<file path="src/rtl/boxcar_filter_bank_pkg.sv">
// Shared settings for the boxcar filter bank: default widths, channel/window
// defaults and the peak-detector state type.
package boxcar_filter_bank_pkg;

    localparam int SIZE_ADC_DATA      = 12;
    localparam int SIZE_FILTER_DATA   = 14;
    localparam int BOXCAR_NUM_CH      = 4;
    localparam int BOXCAR_WINDOW_LOG2 = 3;
    localparam int BOXCAR_PW_W        = 8;

    typedef enum logic {PK_IDLE, PK_ABOVE} peak_state_t;

endpackage

</file>
<file path="src/rtl/boxcar_channel.sv">
// One boxcar channel: L-deep delay line, running-sum accumulator and, when
// BOXCAR_PEAK_DETECT_EN is defined, a threshold-crossing peak detector.
module boxcar_channel
    import boxcar_filter_bank_pkg::*;
#(
    parameter int DATA_W      = SIZE_ADC_DATA,
    parameter int WINDOW_LOG2 = BOXCAR_WINDOW_LOG2,
    parameter int OUT_W       = SIZE_FILTER_DATA,
    parameter int PW_W        = BOXCAR_PW_W
) (
    input  logic                   clk,
    input  logic                   reset,
    input  logic                   in_valid,
    input  logic [WINDOW_LOG2-1:0] wr_ptr,
    input  logic [DATA_W-1:0]      x_in,
    input  logic                   s1_valid,
    input  logic                   filt_valid,
    input  logic [OUT_W-1:0]       threshold,
    output logic [OUT_W-1:0]       filtered,
    output logic                   peak_valid,
    output logic [OUT_W-1:0]       peak_value,
    output logic [PW_W-1:0]        peak_width
);

    localparam int L     = 1 << WINDOW_LOG2;
    localparam int ACC_W = DATA_W + WINDOW_LOG2;

    logic [DATA_W-1:0] line_q [L];
    logic [DATA_W-1:0] line_d [L];
    logic [DATA_W-1:0] x_q, x_d;
    logic [DATA_W-1:0] old_q, old_d;
    logic [ACC_W-1:0]  acc_q, acc_d;

    // Stage 1: capture the new sample and the one it displaces from the window.
    // NOTE: every signal assigned in always_comb gets a default first, so no latch is inferred.
    always_comb begin
        line_d = line_q;
        x_d    = x_q;
        old_d  = old_q;
        if (in_valid) begin
            line_d[wr_ptr] = x_in;
            x_d            = x_in;
            old_d          = line_q[wr_ptr];
        end
    end

    // Intermediate wrap is harmless: the true sum always fits in ACC_W bits.
    always_comb begin
        acc_d = acc_q;
        if (s1_valid) begin
            acc_d = acc_q + ACC_W'(x_q) - ACC_W'(old_q);
        end
    end

    // NOTE: the delay line is reset explicitly so warm-up sums are exact partial sums.
    always_ff @(posedge clk or negedge reset) begin
        if (!reset) begin
            for (int i = 0; i < L; i++) begin
                line_q[i] <= '0;
            end
            x_q   <= '0;
            old_q <= '0;
            acc_q <= '0;
        end else begin
            // NOTE: sequential state uses non-blocking assignments only.
            line_q <= line_d;
            x_q    <= x_d;
            old_q  <= old_d;
            acc_q  <= acc_d;
        end
    end

    if (OUT_W >= ACC_W) begin : g_zext
        assign filtered = OUT_W'(acc_q);
    end else begin : g_trunc
        logic unused_acc_lsbs;
        assign filtered        = acc_q[ACC_W-1 -: OUT_W];
        assign unused_acc_lsbs = ^acc_q[ACC_W-OUT_W-1:0];
    end

`ifdef BOXCAR_PEAK_DETECT_EN
    peak_state_t       state_q, state_d;
    logic [OUT_W-1:0]  max_q, max_d;
    logic [PW_W-1:0]   width_q, width_d;
    logic              peak_valid_q, peak_valid_d;
    logic [OUT_W-1:0]  peak_value_q, peak_value_d;
    logic [PW_W-1:0]   peak_width_q, peak_width_d;

    always_comb begin
        state_d      = state_q;
        max_d        = max_q;
        width_d      = width_q;
        peak_valid_d = 1'b0;
        peak_value_d = peak_value_q;
        peak_width_d = peak_width_q;
        if (filt_valid) begin
            case (state_q)
                PK_IDLE: begin
                    if (filtered >= threshold) begin
                        state_d = PK_ABOVE;
                        max_d   = filtered;
                        width_d = PW_W'(1);
                    end
                end
                PK_ABOVE: begin
                    if (filtered >= threshold) begin
                        if (filtered > max_q) begin
                            max_d = filtered;
                        end
                        if (width_q != '1) begin
                            width_d = width_q + 1'b1;
                        end
                    end else begin
                        peak_valid_d = 1'b1;
                        peak_value_d = max_q;
                        peak_width_d = width_q;
                        state_d      = PK_IDLE;
                    end
                end
                default: state_d = PK_IDLE;
            endcase
        end
    end

    always_ff @(posedge clk or negedge reset) begin
        if (!reset) begin
            state_q      <= PK_IDLE;
            max_q        <= '0;
            width_q      <= '0;
            peak_valid_q <= 1'b0;
            peak_value_q <= '0;
            peak_width_q <= '0;
        end else begin
            state_q      <= state_d;
            max_q        <= max_d;
            width_q      <= width_d;
            peak_valid_q <= peak_valid_d;
            peak_value_q <= peak_value_d;
            peak_width_q <= peak_width_d;
        end
    end

    assign peak_valid = peak_valid_q;
    assign peak_value = peak_value_q;
    assign peak_width = peak_width_q;
`else
    logic unused_peak_inputs;
    assign unused_peak_inputs = ^{threshold, filt_valid};
    assign peak_valid         = 1'b0;
    assign peak_value         = '0;
    assign peak_width         = '0;
`endif

endmodule

</file>
<file path="src/rtl/boxcar_filter_bank.sv">
// NUM_CH-channel moving-sum filter with shared write pointer and fill gating.
// Peak detection is built only when BOXCAR_PEAK_DETECT_EN is defined.
module boxcar_filter_bank
    import boxcar_filter_bank_pkg::*;
#(
    parameter int NUM_CH      = BOXCAR_NUM_CH,
    parameter int DATA_W      = SIZE_ADC_DATA,
    parameter int WINDOW_LOG2 = BOXCAR_WINDOW_LOG2,
    parameter int OUT_W       = SIZE_FILTER_DATA,
    parameter int PW_W        = BOXCAR_PW_W
) (
    input  logic                    clk,
    input  logic                    reset,
    input  logic                    in_valid,
    input  logic [NUM_CH*DATA_W-1:0] input_data,
    input  logic [OUT_W-1:0]        threshold,
    output logic                    out_valid,
    output logic [NUM_CH*OUT_W-1:0] output_data,
    output logic [NUM_CH-1:0]       peak_valid,
    output logic [NUM_CH*OUT_W-1:0] peak_value,
    output logic [NUM_CH*PW_W-1:0]  peak_width
);

    localparam int L      = 1 << WINDOW_LOG2;
    localparam int FILL_W = WINDOW_LOG2 + 1;

    logic [WINDOW_LOG2-1:0] wr_ptr_q, wr_ptr_d;
    logic [FILL_W-1:0]      fill_q, fill_d;
    logic                   s1_valid_q, s1_valid_d;
    logic                   s1_full_q, s1_full_d;
    logic                   out_valid_q, out_valid_d;

    // A sample is flagged valid only if it completes (or follows) a full window.
    always_comb begin
        wr_ptr_d    = wr_ptr_q;
        fill_d      = fill_q;
        s1_valid_d  = in_valid;
        s1_full_d   = in_valid && (fill_q >= FILL_W'(L - 1));
        out_valid_d = s1_valid_q && s1_full_q;
        if (in_valid) begin
            wr_ptr_d = wr_ptr_q + 1'b1;
            if (fill_q != FILL_W'(L)) begin
                fill_d = fill_q + 1'b1;
            end
        end
    end

    always_ff @(posedge clk or negedge reset) begin
        if (!reset) begin
            wr_ptr_q    <= '0;
            fill_q      <= '0;
            s1_valid_q  <= 1'b0;
            s1_full_q   <= 1'b0;
            out_valid_q <= 1'b0;
        end else begin
            wr_ptr_q    <= wr_ptr_d;
            fill_q      <= fill_d;
            s1_valid_q  <= s1_valid_d;
            s1_full_q   <= s1_full_d;
            out_valid_q <= out_valid_d;
        end
    end

    assign out_valid = out_valid_q;

    for (genvar c = 0; c < NUM_CH; c++) begin : g_ch
        boxcar_channel #(
            .DATA_W      (DATA_W),
            .WINDOW_LOG2 (WINDOW_LOG2),
            .OUT_W       (OUT_W),
            .PW_W        (PW_W)
        ) u_channel (
            .clk        (clk),
            .reset      (reset),
            .in_valid   (in_valid),
            .wr_ptr     (wr_ptr_q),
            .x_in       (input_data[c*DATA_W +: DATA_W]),
            .s1_valid   (s1_valid_q),
            .filt_valid (out_valid_q),
            .threshold  (threshold),
            .filtered   (output_data[c*OUT_W +: OUT_W]),
            .peak_valid (peak_valid[c]),
            .peak_value (peak_value[c*OUT_W +: OUT_W]),
            .peak_width (peak_width[c*PW_W +: PW_W])
        );
    end

endmodule
</file>
<file path="config.mk">
export PLATFORM = ihp-sg13g2
export DESIGN_NAME = boxcar_filter_bank
export DESIGN_NICKNAME = d
export VERILOG_FILES = /design/src/rtl/boxcar_filter_bank_pkg.sv /design/src/rtl/boxcar_channel.sv /design/src/rtl/boxcar_filter_bank.sv
export SDC_FILE = /design/constraint.sdc
export NUM_CORES = 1
export LEC_CHECK = 0
export BUFFER_PORTS_ARGS = -buffer_cell sg13g2_buf_4
export CORE_MARGIN = 20
export CORE_UTILIZATION = 61
export CTS_CLUSTER_DIAMETER = 200
export DETAILED_ROUTE_END_ITERATION = 10
export GPL_ROUTABILITY_DRIVEN = 0
export PLACE_DENSITY = 0.83
export SETUP_SLACK_MARGIN = 0.5
export SLEW_MARGIN = 10
export SYNTH_ARGS = -nofsm -noshare
export SYNTH_HDL_FRONTEND = slang
export SYNTH_SLANG_ARGS = --single-unit
</file>
<file path="constraint.sdc">
create_clock -name clk -period 3.2 [get_ports clk]
set_clock_uncertainty 0.15 [all_clocks]
set_input_delay 0.48 -clock clk [delete_from_list [all_inputs] [get_ports clk]]
set_output_delay 0.48 -clock clk [all_outputs]
set_load 0.02 [all_outputs]
</file>
==> impl_metrics.ini, run 1 <==
[clock_tree]
cts_hold_buf = 0
ctsRootBufferMaster = buf_16
clkTransAtPathRegs_ns = 0.03
cts_tree = built
clk_latency_ns = 0.32
htreeDepth = 4
cts_buffer_depth = 3
cts_buffers = 86
cts_sinks = 550

[floorplanning]
rows = 78
start_util_pct = 61.71
die-width_um = 337.7
die_h_um = 337.7
die_area_sq_um = 114000
core_area_sq_um = 87600
nWellTaps = 0
num_io_pins = 214

[power_and_ir_drop]
power_density_nw_per_um2 = 582.8
ir_worst_vdd_mv = 13.88
power_mw = 35.84
p_leak_nw = 2184

[cells_and_area]
layout-drive-gt1-share_pct = 12.44
fin_cells = 3112
diodes = 0
nNetsFinal = 3167
areaGrowthSynthToFinish_pct = 13.76
fillCellCount = 3415

[yosys]
synth_top_area_cell = dfrbpq_1
yosysUniqueCellTypes = 39
yosysWarnings = 1
synthFlopType = dfrbpq_1
netlist.area_leader.share_pct = 49.85
mappedNetlistArea_sq_um = 54060
synth_seq_cells = 550
synth_area_per_cell_sq_um = 19.59
synthTopCellsByArea = dfrbpq_1 50%, mux2_1 15%, mux4_1 6.8%, buf_1 6.1%, xnor2_1 3.8%
ys_seq_area_share_pct = 49.85
syn_inst = 2760

[worst_setup_path]
arrival_ns = 3.51
crit_type = reg2reg
crit_path_max_fanout = 6
cp_top_family = compound AO/OA/AOI/OAI gates
r2r_start = g_ch[0].u_channel.old_q[1]$_DFFE_PN0P_
crit_start = g_ch[0].u_channel.old_q[1]$_DFFE_PN0P_
path_cells = inv_1 -> nand4_1 -> buf_1 -> nand4_1 -> a22oi_1 -> nand2_2 -> buf_1 -> a221oi_1 -> buf_1 -> a221oi_1 -> buf_1 -> nor4_2 -> buf_2 -> nor3_2 -> nor4_2 -> o21ai_1 -> a221oi_1 -> buf_2 -> o21ai_1 -> a221oi_1 -> buf_2 -> mux2_1 -> xor2_1
required_ns = 3.25
crit_buf_inv = 8
worst_path_largest_cell_delay_ns = 0.20
slowest_stage = dfrbpq_1
startpoint_type = register
endpoint_kind = register

[timing]
setup_viol = 13
max_clock_freq_mhz = 289.1
tightest_slew_ns = 0.6619
drv_slew = 0
relSlewSlack_pct = 73.60
period_share_pct = 108.1
fin_crit_ns = 3.459
fin_ws_ns = -0.2586
hold_viol_final = 0
drv_fanout = 1
rsz0062_at_grt = yes

[drt]
ant_nets = 0
drc = 0
firstDrtPassIters = 5
vias = 21590
viasPerCell = 6.936
wl_per_cell_um = 33.07
drt_iter0_markers = 1395
routed_wl_um = 102900

[min_path]
worstHoldStart = s1_full_q$_DFF_PN0_
min_path_type = reg2reg

[run]
maxCapViolations = 0

[place]
dp_hpwl_um = 69000
port_buffers = 107
dp.cells = 2786
dp_slack_ns = -0.05302

[global_route]
grt_pass1_wl_um = 155300
grt_max_degree = 17
groute.usage.overall_pct = 11.24
gr-total-overflow = 0
antenna_found_initial = 0
grt_pass1_vias = 21570

[outcome]
status = complete, but fails checks
violations = fanout limit, setup timing
==> layout by cell type, fill, tap and decap left out, types with 5 or more instances in the layout <==
master / netlist / routed
nand2b_1: 44 / 43
or4_1: 5 / 5
nor2_2: 3 / 12
a21o_1: 29 / 27
nand3b_1: 6 / 6
xor2_1: 35 / 35
mux4_1: 96 / 96
nand4_1: 18 / 18
or2_1: 22 / 22
nor2_1: 146 / 137
or3_1: 5 / 5
nor4_1: 13 / 7
buf_1: 451 / 450
tielo: 1 / 92
xnor2_1: 142 / 142
and2_1: 42 / 39
dfrbpq_2: 0 / 19
nor3_1: 26 / 16
a21oi_1: 135 / 120
a221oi_1: 24 / 24
dfrbpq_1: 550 / 531
a22oi_1: 32 / 32
buf_4: 4 / 109
nand2_2: 1 / 19
buf_2: 9 / 71
nor2b_1: 59 / 55
and3_1: 7 / 7
a21oi_2: 3 / 18
nor3_2: 1 / 11
mux2_1: 457 / 457
o21ai_1: 122 / 122
buf_16: 1 / 97
inv_1: 51 / 50
nand2_1: 163 / 145
nor4_2: 6 / 12
nand3_1: 38 / 38
==> power by group <==
group | switching, mW | internal (mW) | total [mW]
registers | 1.61 | 13.8 | 15.4
clock network | 2.12 | 4.40 | 6.52
logic | 6.42 | 7.46 | 13.9
==> layer usage <==
layer / vias up / wire length [um] / share of wire [%] / global-route usage (%)
Metal4: 2 / 5616 / 5.5 / 0.5525
Metal5: - / 1 / 0.00097 / 0
Metal3: 842 / 41750 / 41 / 16.27
Metal2: 10280 / 55560 / 54 / 29.55
Metal1: 10470 / - / - / -
==> sequential cells by signal, indices dropped and copies added, names as in the netlist <==
register and flops:
s1_valid_q 1, s1_full_q 1, g_ch.u_channel.old_q 48, out_valid 1, g_ch.u_channel.x_q 48, g_ch.u_channel.line_q 384
fill_q 4, wr_ptr_q 3, g_ch.u_channel.acc_q 60
==> cells by family (layout without fill, tap and decap cells) <==
| logic type | after synthesis | count (layout) | synth area share, % |
|---|---|---|---|
| buf+inv | 522 | 783 | 7.173 |
| xor+xnor | 177 | 177 | 4.753 |
| flops | 550 | 550 | 49.85 |
| compound gates | 345 | 345 | 6.362 |
| other cells | 1 | 92 | 0.01343 |
| simple gates | 612 | 612 | 9.747 |
| mux | 553 | 553 | 22.11 |
==> cell usage after synthesis (29+ instances only) <==
master,count
dfrbpq_1,550
mux2_1,457
buf_1,451
nand2_1,163
nor2_1,146
xnor2_1,142
a21oi_1,135
o21ai_1,122
mux4_1,96
nor2b_1,59
inv_1,51
nand2b_1,44
and2_1,42
nand3_1,38
xor2_1,35
a22oi_1,32
a21o_1,29
==> worst paths after layout <==
path	end	cells past startpoint	slack [ns]
worst max-delay path	g_ch[0].u_channel.acc_q[14]$_DFFE_PN0P_	23	-0.26
worst min-delay path	out_valid$_DFF_PN0_	1	0.11
worst max register to register	g_ch[0].u_channel.acc_q[14]$_DFFE_PN0P_	23	-0.26
worst min register to register	out_valid$_DFF_PN0_	1	0.11
max in group asynchronous	g_ch[2].u_channel.x_q[10]$_DFFE_PN0P_	5	1.64
min in group asynchronous	g_ch[3].u_channel.line_q[84]$_DFFE_PN0P_	2	0.43
==> layout make-up <==
type | instances | area, sq um | area share, %
Sequential cell | 550 | 26980 | 43.87
Timing Repair Buffer | 634 | 5587 | 9.084
Clock buffer | 97 | 4400 | 7.155
Clock inverter | 1 | 7.258 | 0.01180
Multi-Input combinational cell | 1687 | 23580 | 38.34
Tie cell | 92 | 667.7 | 1.086
Inverter | 51 | 279.4 | 0.4544
==> through the flow <==
stage               util, %  instance area (sq um)  TNS (ns)  hold slack [ns]
floorplan                 -                  54770         0          0.09903
global placement      62.69                  54920         0           0.1047
detailed placement    62.69                  54920  -0.05302           0.1101
CTS                   69.21                  60630         0           0.1049
global route          70.20                  61500    -4.106           0.1142
finish                70.20                  61500    -1.728           0.1133
==> repair_timing <==
action                     in CTS  in global routing
gates resized for setup        47                 84
pin swaps                      70                 99
setup endpoints to repair      21                 32
hold endpoints to repair        0                  0
setup buffers                 150                 78
No activity file was read; power rests on OpenSTA's default activity.
==> run 2, diff against run 1 <==
--- a/config.mk
+++ b/config.mk
@@ -11,7 +11,9 @@
 export CTS_CLUSTER_DIAMETER = 200
 export DETAILED_ROUTE_END_ITERATION = 10
 export GPL_ROUTABILITY_DRIVEN = 0
+export MAX_ROUTING_LAYER = Metal4
 export PLACE_DENSITY = 0.83
+export RECOVER_POWER = 100
 export SETUP_SLACK_MARGIN = 0.5
 export SLEW_MARGIN = 10
 export SYNTH_ARGS = -nofsm -noshare
==> impl_metrics.ini, run 2 (synthesis gave the netlist of run 1 again) <==
[floorplanning]
num_io_pins = 214
die-width_um = 337.7
start_util_pct = 61.71
rows = 78
nWellTaps = 0
die_area_sq_um = 114000
die_h_um = 337.7
core_area_sq_um = 87600

[clock_tree]
cts_sinks = 550
clk_latency_ns = 0.32
clkTransAtPathRegs_ns = 0.03
cts_buffer_depth = 3
cts_tree = built
cts_hold_buf = 0
cts_buffers = 86
htreeDepth = 4
ctsRootBufferMaster = buf_16

[global_route]
antenna_found_initial = 0
grt_pass1_wl_um = 155900
gr-total-overflow = 0
grt_pass1_vias = 21620
groute.usage.overall_pct = 15.52
grt_max_degree = 17

[worst_setup_path]
startpoint_type = register
crit_type = reg2reg
crit_path_max_fanout = 6
required_ns = 3.25
reg2reg_setup_slack_ns = -0.24
endpoint_kind = register
arrival_ns = 3.49

[drt]
wl_per_cell_um = 33.04
drt-metal2-wl_um = 55370
drc = 0
viasPerCell = 6.981
ant_nets = 0
routed_wl_um = 102600
dr_wl_metal3_um = 41760
firstDrtPassIters = 6
route.top_layer_used = Metal4
vias = 21690
metal4_length_um = 5514
drt_iter0_markers = 1440

[timing]
fin_ws_ns = -0.2416
setup_tns_ns = -1.573
max_clock_freq_mhz = 290.6
fin_crit_ns = 3.442
rsz0062_at_grt = yes
setup_viol = 13
period_share_pct = 107.5
drv_slew = 0
drv_fanout = 1
whs_ns = 0.1123
relSlewSlack_pct = 75.10
hold_viol_final = 0
tightest_slew_ns = 0.6244

[run]
maxCapViolations = 0

[cells_and_area]
areaGrowthSynthToFinish_pct = 12.94
register_area_sq_um = 26970
multiInputGateArea_sq_um = 23570
reg_top3 = g_ch.u_channel.line_q: 384 flops, g_ch.u_channel.acc_q: 60 flops
fillCellCount = 3466
fin_cells = 3107
nNetsFinal = 3162
mostFrequentLayoutCell = dfrbpq_1
largest_reg_flops = 384
final_cell_mix = 537 x dfrbpq_1, 504 x buf_1, 457 x mux2_1, 145 x nand2_1, 142 x xnor2_1
layout-drive-gt1-share_pct = 10.30
final_util_pct = 69.69
largest_register = g_ch.u_channel.line_q
diodes = 0

[outcome]
violations = fanout limit, setup timing
status = complete, but fails checks

[min_path]
min_path_type = reg2reg

[place]
port_buffers = 107
dp_hpwl_um = 69000
dp.cells = 2786

[power_and_ir_drop]
p_leak_nw = 2197
power_density_nw_per_um2 = 582.6
ir_worst_vdd_mv = 12.49
==> run 2: what timing repair did <==
item                       4_1_cts  5_1_grt
resized for setup               47       77
pin swaps                       70      105
setup buffers                  150       73
setup endpoints to repair       21       32
==> run 2: area by class of cell <==
class	count	area share [%]
clock buffers	97	7.207
clock inverters	1	0.01189
inverters	51	0.4577
repair buffers	629	8.461
multi-input cells	1687	38.60
tie cells	92	1.094
flip-flops and latches	550	44.17
==> run 2: worst max-delay path: stages (launching register included) <==
cell and delay [ns]:
dfrbpq_1 0.20, inv_1 0.11, nand4_1 0.09, buf_1 0.09, nand4_1 0.11, a22oi_1 0.17
nand2_2 0.12, buf_1 0.10, a221oi_1 0.18, buf_1 0.11, a221oi_1 0.11, buf_1 0.11
nor4_2 0.16, buf_2 0.13, nor3_2 0.05, nor4_2 0.20, o21ai_1 0.12, a221oi_1 0.18
buf_2 0.16, o21ai_1 0.09, a221oi_1 0.17, buf_2 0.14, mux2_1 0.17, xor2_1 0.10
==> run 2: worst paths after layout <==
kind,startpoint,cells past startpoint,to
hold reg to reg,s1_full_q$_DFF_PN0_,1,out_valid$_DFF_PN0_
setup / recovery,g_ch[0].u_channel.old_q[1]$_DFFE_PN0P_,23,g_ch[0].u_channel.acc_q[14]$_DFFE_PN0P_
hold / removal,s1_full_q$_DFF_PN0_,1,out_valid$_DFF_PN0_
setup reg to reg,g_ch[0].u_channel.old_q[1]$_DFFE_PN0P_,23,g_ch[0].u_channel.acc_q[14]$_DFFE_PN0P_
min in group asynchronous,reset,2,g_ch[0].u_channel.line_q[19]$_DFFE_PN0P_
max in group asynchronous,reset,5,g_ch[2].u_channel.line_q[33]$_DFFE_PN0P_
==> run 2: where the power goes <==
part	switching (mW)	internal (mW)
clock network	2.12	4.40
logic	6.39	7.24
registers	1.59	13.8
==> run 2: metrics by stage <==
stage,worst slack [ns],total power [mW],area (sq um)
2_1_floorplan,0.3919,24.97,54770
3_3_place_gp,0.1109,26.57,54920
3_5_place_dp,-0.05302,27.21,54920
4_1_cts,0.1683,34.73,60630
5_1_grt,-0.4426,37.16,61050
6_report,-0.2416,35.57,61050
==> run 2: metal layers <==
metal / vias to the layer above / GRT usage, %
Metal1: 10470 / -
Metal2: 10380 / 29.61
Metal3: 844 / 16.23
Metal4: 0 / 0.5413
Metal5: - / -
==> run 3, diff against run 2 <==
--- a/config.mk
+++ b/config.mk
@@ -5,7 +5,7 @@
 export SDC_FILE = /design/constraint.sdc
 export NUM_CORES = 1
 export LEC_CHECK = 0
-export BUFFER_PORTS_ARGS = -buffer_cell sg13g2_buf_4
+export BUFFER_PORTS_ARGS = -buffer_cell sg13g2_buf_2
 export CORE_MARGIN = 20
 export CORE_UTILIZATION = 61
 export CTS_CLUSTER_DIAMETER = 200
@@ -14,6 +14,7 @@
 export MAX_ROUTING_LAYER = Metal4
 export PLACE_DENSITY = 0.83
 export RECOVER_POWER = 100
+export REMOVE_ABC_BUFFERS = 1
 export SETUP_SLACK_MARGIN = 0.5
 export SLEW_MARGIN = 10
 export SYNTH_ARGS = -nofsm -noshare
==> impl_metrics.ini, run 3 (synthesis gave the netlist of run 1 again) <==
[timing]
tightest_slew_ns = 0.5181
setup_viol = 9
hold_viol_final = 0
relSlewSlack_pct = 79.34
drv_slew = 0
max_clock_freq_mhz = 305.3
fin_ws_ns = -0.07568
fin_crit_ns = 3.276
period_share_pct = 102.4
setup_tns_ns = -0.3138
rsz0062_at_grt = yes
drv_fanout = 1

[place]
port_buffers = 107
placed_cell_area_sq_um = 54400
dp_slack_ns = -0.1645
dp_hpwl_um = 70380

[worst_setup_path]
crit_buf_inv = 4
worst_path_largest_cell_delay_ns = 0.24
cp_top_family = simple AND/OR/NAND/NOR gates
endpoint_kind = register
crit_path_max_fanout = 7
arrival_ns = 3.33
crit_type = reg2reg
required_ns = 3.25
slowest_stage = a221oi_1
startpoint_type = register
path_cells = nor2_1 -> buf_2 -> and2_1 -> a221oi_1 -> buf_2 -> a22oi_1 -> nand3_1 -> a221oi_1 -> a21oi_2 -> buf_2 -> nor4_2 -> nor4_2 -> nor3_1 -> a22oi_1 -> buf_8 -> o21ai_1 -> nor3_2 -> nor4_2 -> nand4_1 -> nand4_1

[cells_and_area]
largest_reg_flops = 384
nNetsFinal = 3066
largest_register = g_ch.u_channel.line_q
final_cell_mix = 537 x dfrbpq_1, 460 x buf_1, 457 x mux2_1, 156 x nand2_1, 142 x xnor2_1
diodes = 0
fillCellCount = 3526
finalInstanceArea_sq_um = 59860
layout-drive-gt1-share_pct = 8.104
reg_top3 = g_ch.u_channel.line_q: 384 flops, g_ch.u_channel.acc_q: 60 flops
mostFrequentLayoutCell = dfrbpq_1
areaGrowthSynthToFinish_pct = 10.74

[drt]
wl_per_cell_um = 33.32
vias = 21000
ant_nets = 0
routed_wl_um = 100300
firstDrtPassIters = 5
drc = 0
drt_iter0_markers = 1358
viasPerCell = 6.975

[floorplanning]
core_area_sq_um = 87600
num_io_pins = 214
die_area_sq_um = 114000
die-width_um = 337.7
die_h_um = 337.7
start_util_pct = 61.71
nWellTaps = 0
rows = 78

[global_route]
grt_max_degree = 17
grt_pass1_vias = 21390
groute.usage.overall_pct = 15.33
grt_pass1_wl_um = 153600
antenna_found_initial = 0
gr-total-overflow = 0

[clock_tree]
cts_hold_buf = 0
clkTransAtPathRegs_ns = 0.03
clk_latency_ns = 0.33
cts_sinks = 550
cts_buffers = 86
htreeDepth = 4
cts_tree = built
cts_buffer_depth = 3
ctsRootBufferMaster = buf_16

[power_and_ir_drop]
p_leak_nw = 2253
ir_worst_vdd_mv = 8.969
power_density_nw_per_um2 = 582.0
power_mw = 34.84

[outcome]
status = complete, but fails checks
violations = fanout limit, setup timing

[run]
maxCapViolations = 0

[min_path]
min_path_type = reg2reg
## run 3: cell count changes in the layout (fill, tap and decap cells not counted), sizes merged
cell | before | now
buf | 726 | 630
## run 3: final timing paths
path / slack (ns) / end / depth (start not counted) / startpoint
worst min-delay path: 0.11 / out_valid$_DFF_PN0_ / 1 / s1_full_q$_DFF_PN0_
worst min register to register: 0.11 / out_valid$_DFF_PN0_ / 1 / s1_full_q$_DFF_PN0_
min in group asynchronous: 0.59 / g_ch[2].u_channel.old_q[1]$_DFFE_PN0P_ / 2 / reset
worst max-delay path: -0.08 / g_ch[3].u_channel.acc_q[11]$_DFFE_PN0P_ / 20 / g_ch[3].u_channel.x_q[1]$_DFFE_PN0P_
worst max register to register: -0.08 / g_ch[3].u_channel.acc_q[11]$_DFFE_PN0P_ / 20 / g_ch[3].u_channel.x_q[1]$_DFFE_PN0P_
max in group asynchronous: 1.36 / out_valid$_DFF_PN0_ / 5 / reset
## run 3: final cells by class
class | count | area (sq um) | share of cell area, %
Inverter | 51 | 277.6 | 0.4637
Tie cell | 92 | 667.7 | 1.115
Timing Repair Buffer | 533 | 4064 | 6.790
Clock buffer | 97 | 4400 | 7.350
Clock inverter | 1 | 7.258 | 0.01212
Multi-Input combinational cell | 1687 | 23480 | 39.22
Sequential cell | 550 | 26970 | 45.05
## run 3: routing by layer
metal	track usage, %	wire (um)
Metal2	28.78	54270
Metal3	16.69	42280
Metal4	0.1941	3764
Metal5	-	0
## run 3: timing repair
item	in CTS	in global routing
setup endpoints to repair	22	23
pin swaps	73	83
setup buffers	84	34
resized for setup	54	37
## run 3: power by group
part | internal, mW | switching (mW)
Clock | 4.40 | 2.11
Combinational | 6.81 | 6.12
Sequential | 13.8 | 1.57
## run 3: stage by stage
step | cells | hold WS [ns] | utilization, %
6_report | 3011 | 0.1103 | 68.33
5_1_grt | 3011 | 0.1159 | 68.33
4_1_cts | 2977 | 0.1117 | 68.12
3_5_place_dp | 2795 | 0.1046 | 62.10
3_3_place_gp | 2795 | 0.1056 | 62.10
2_1_floorplan | 2380 | 0.09903 | -
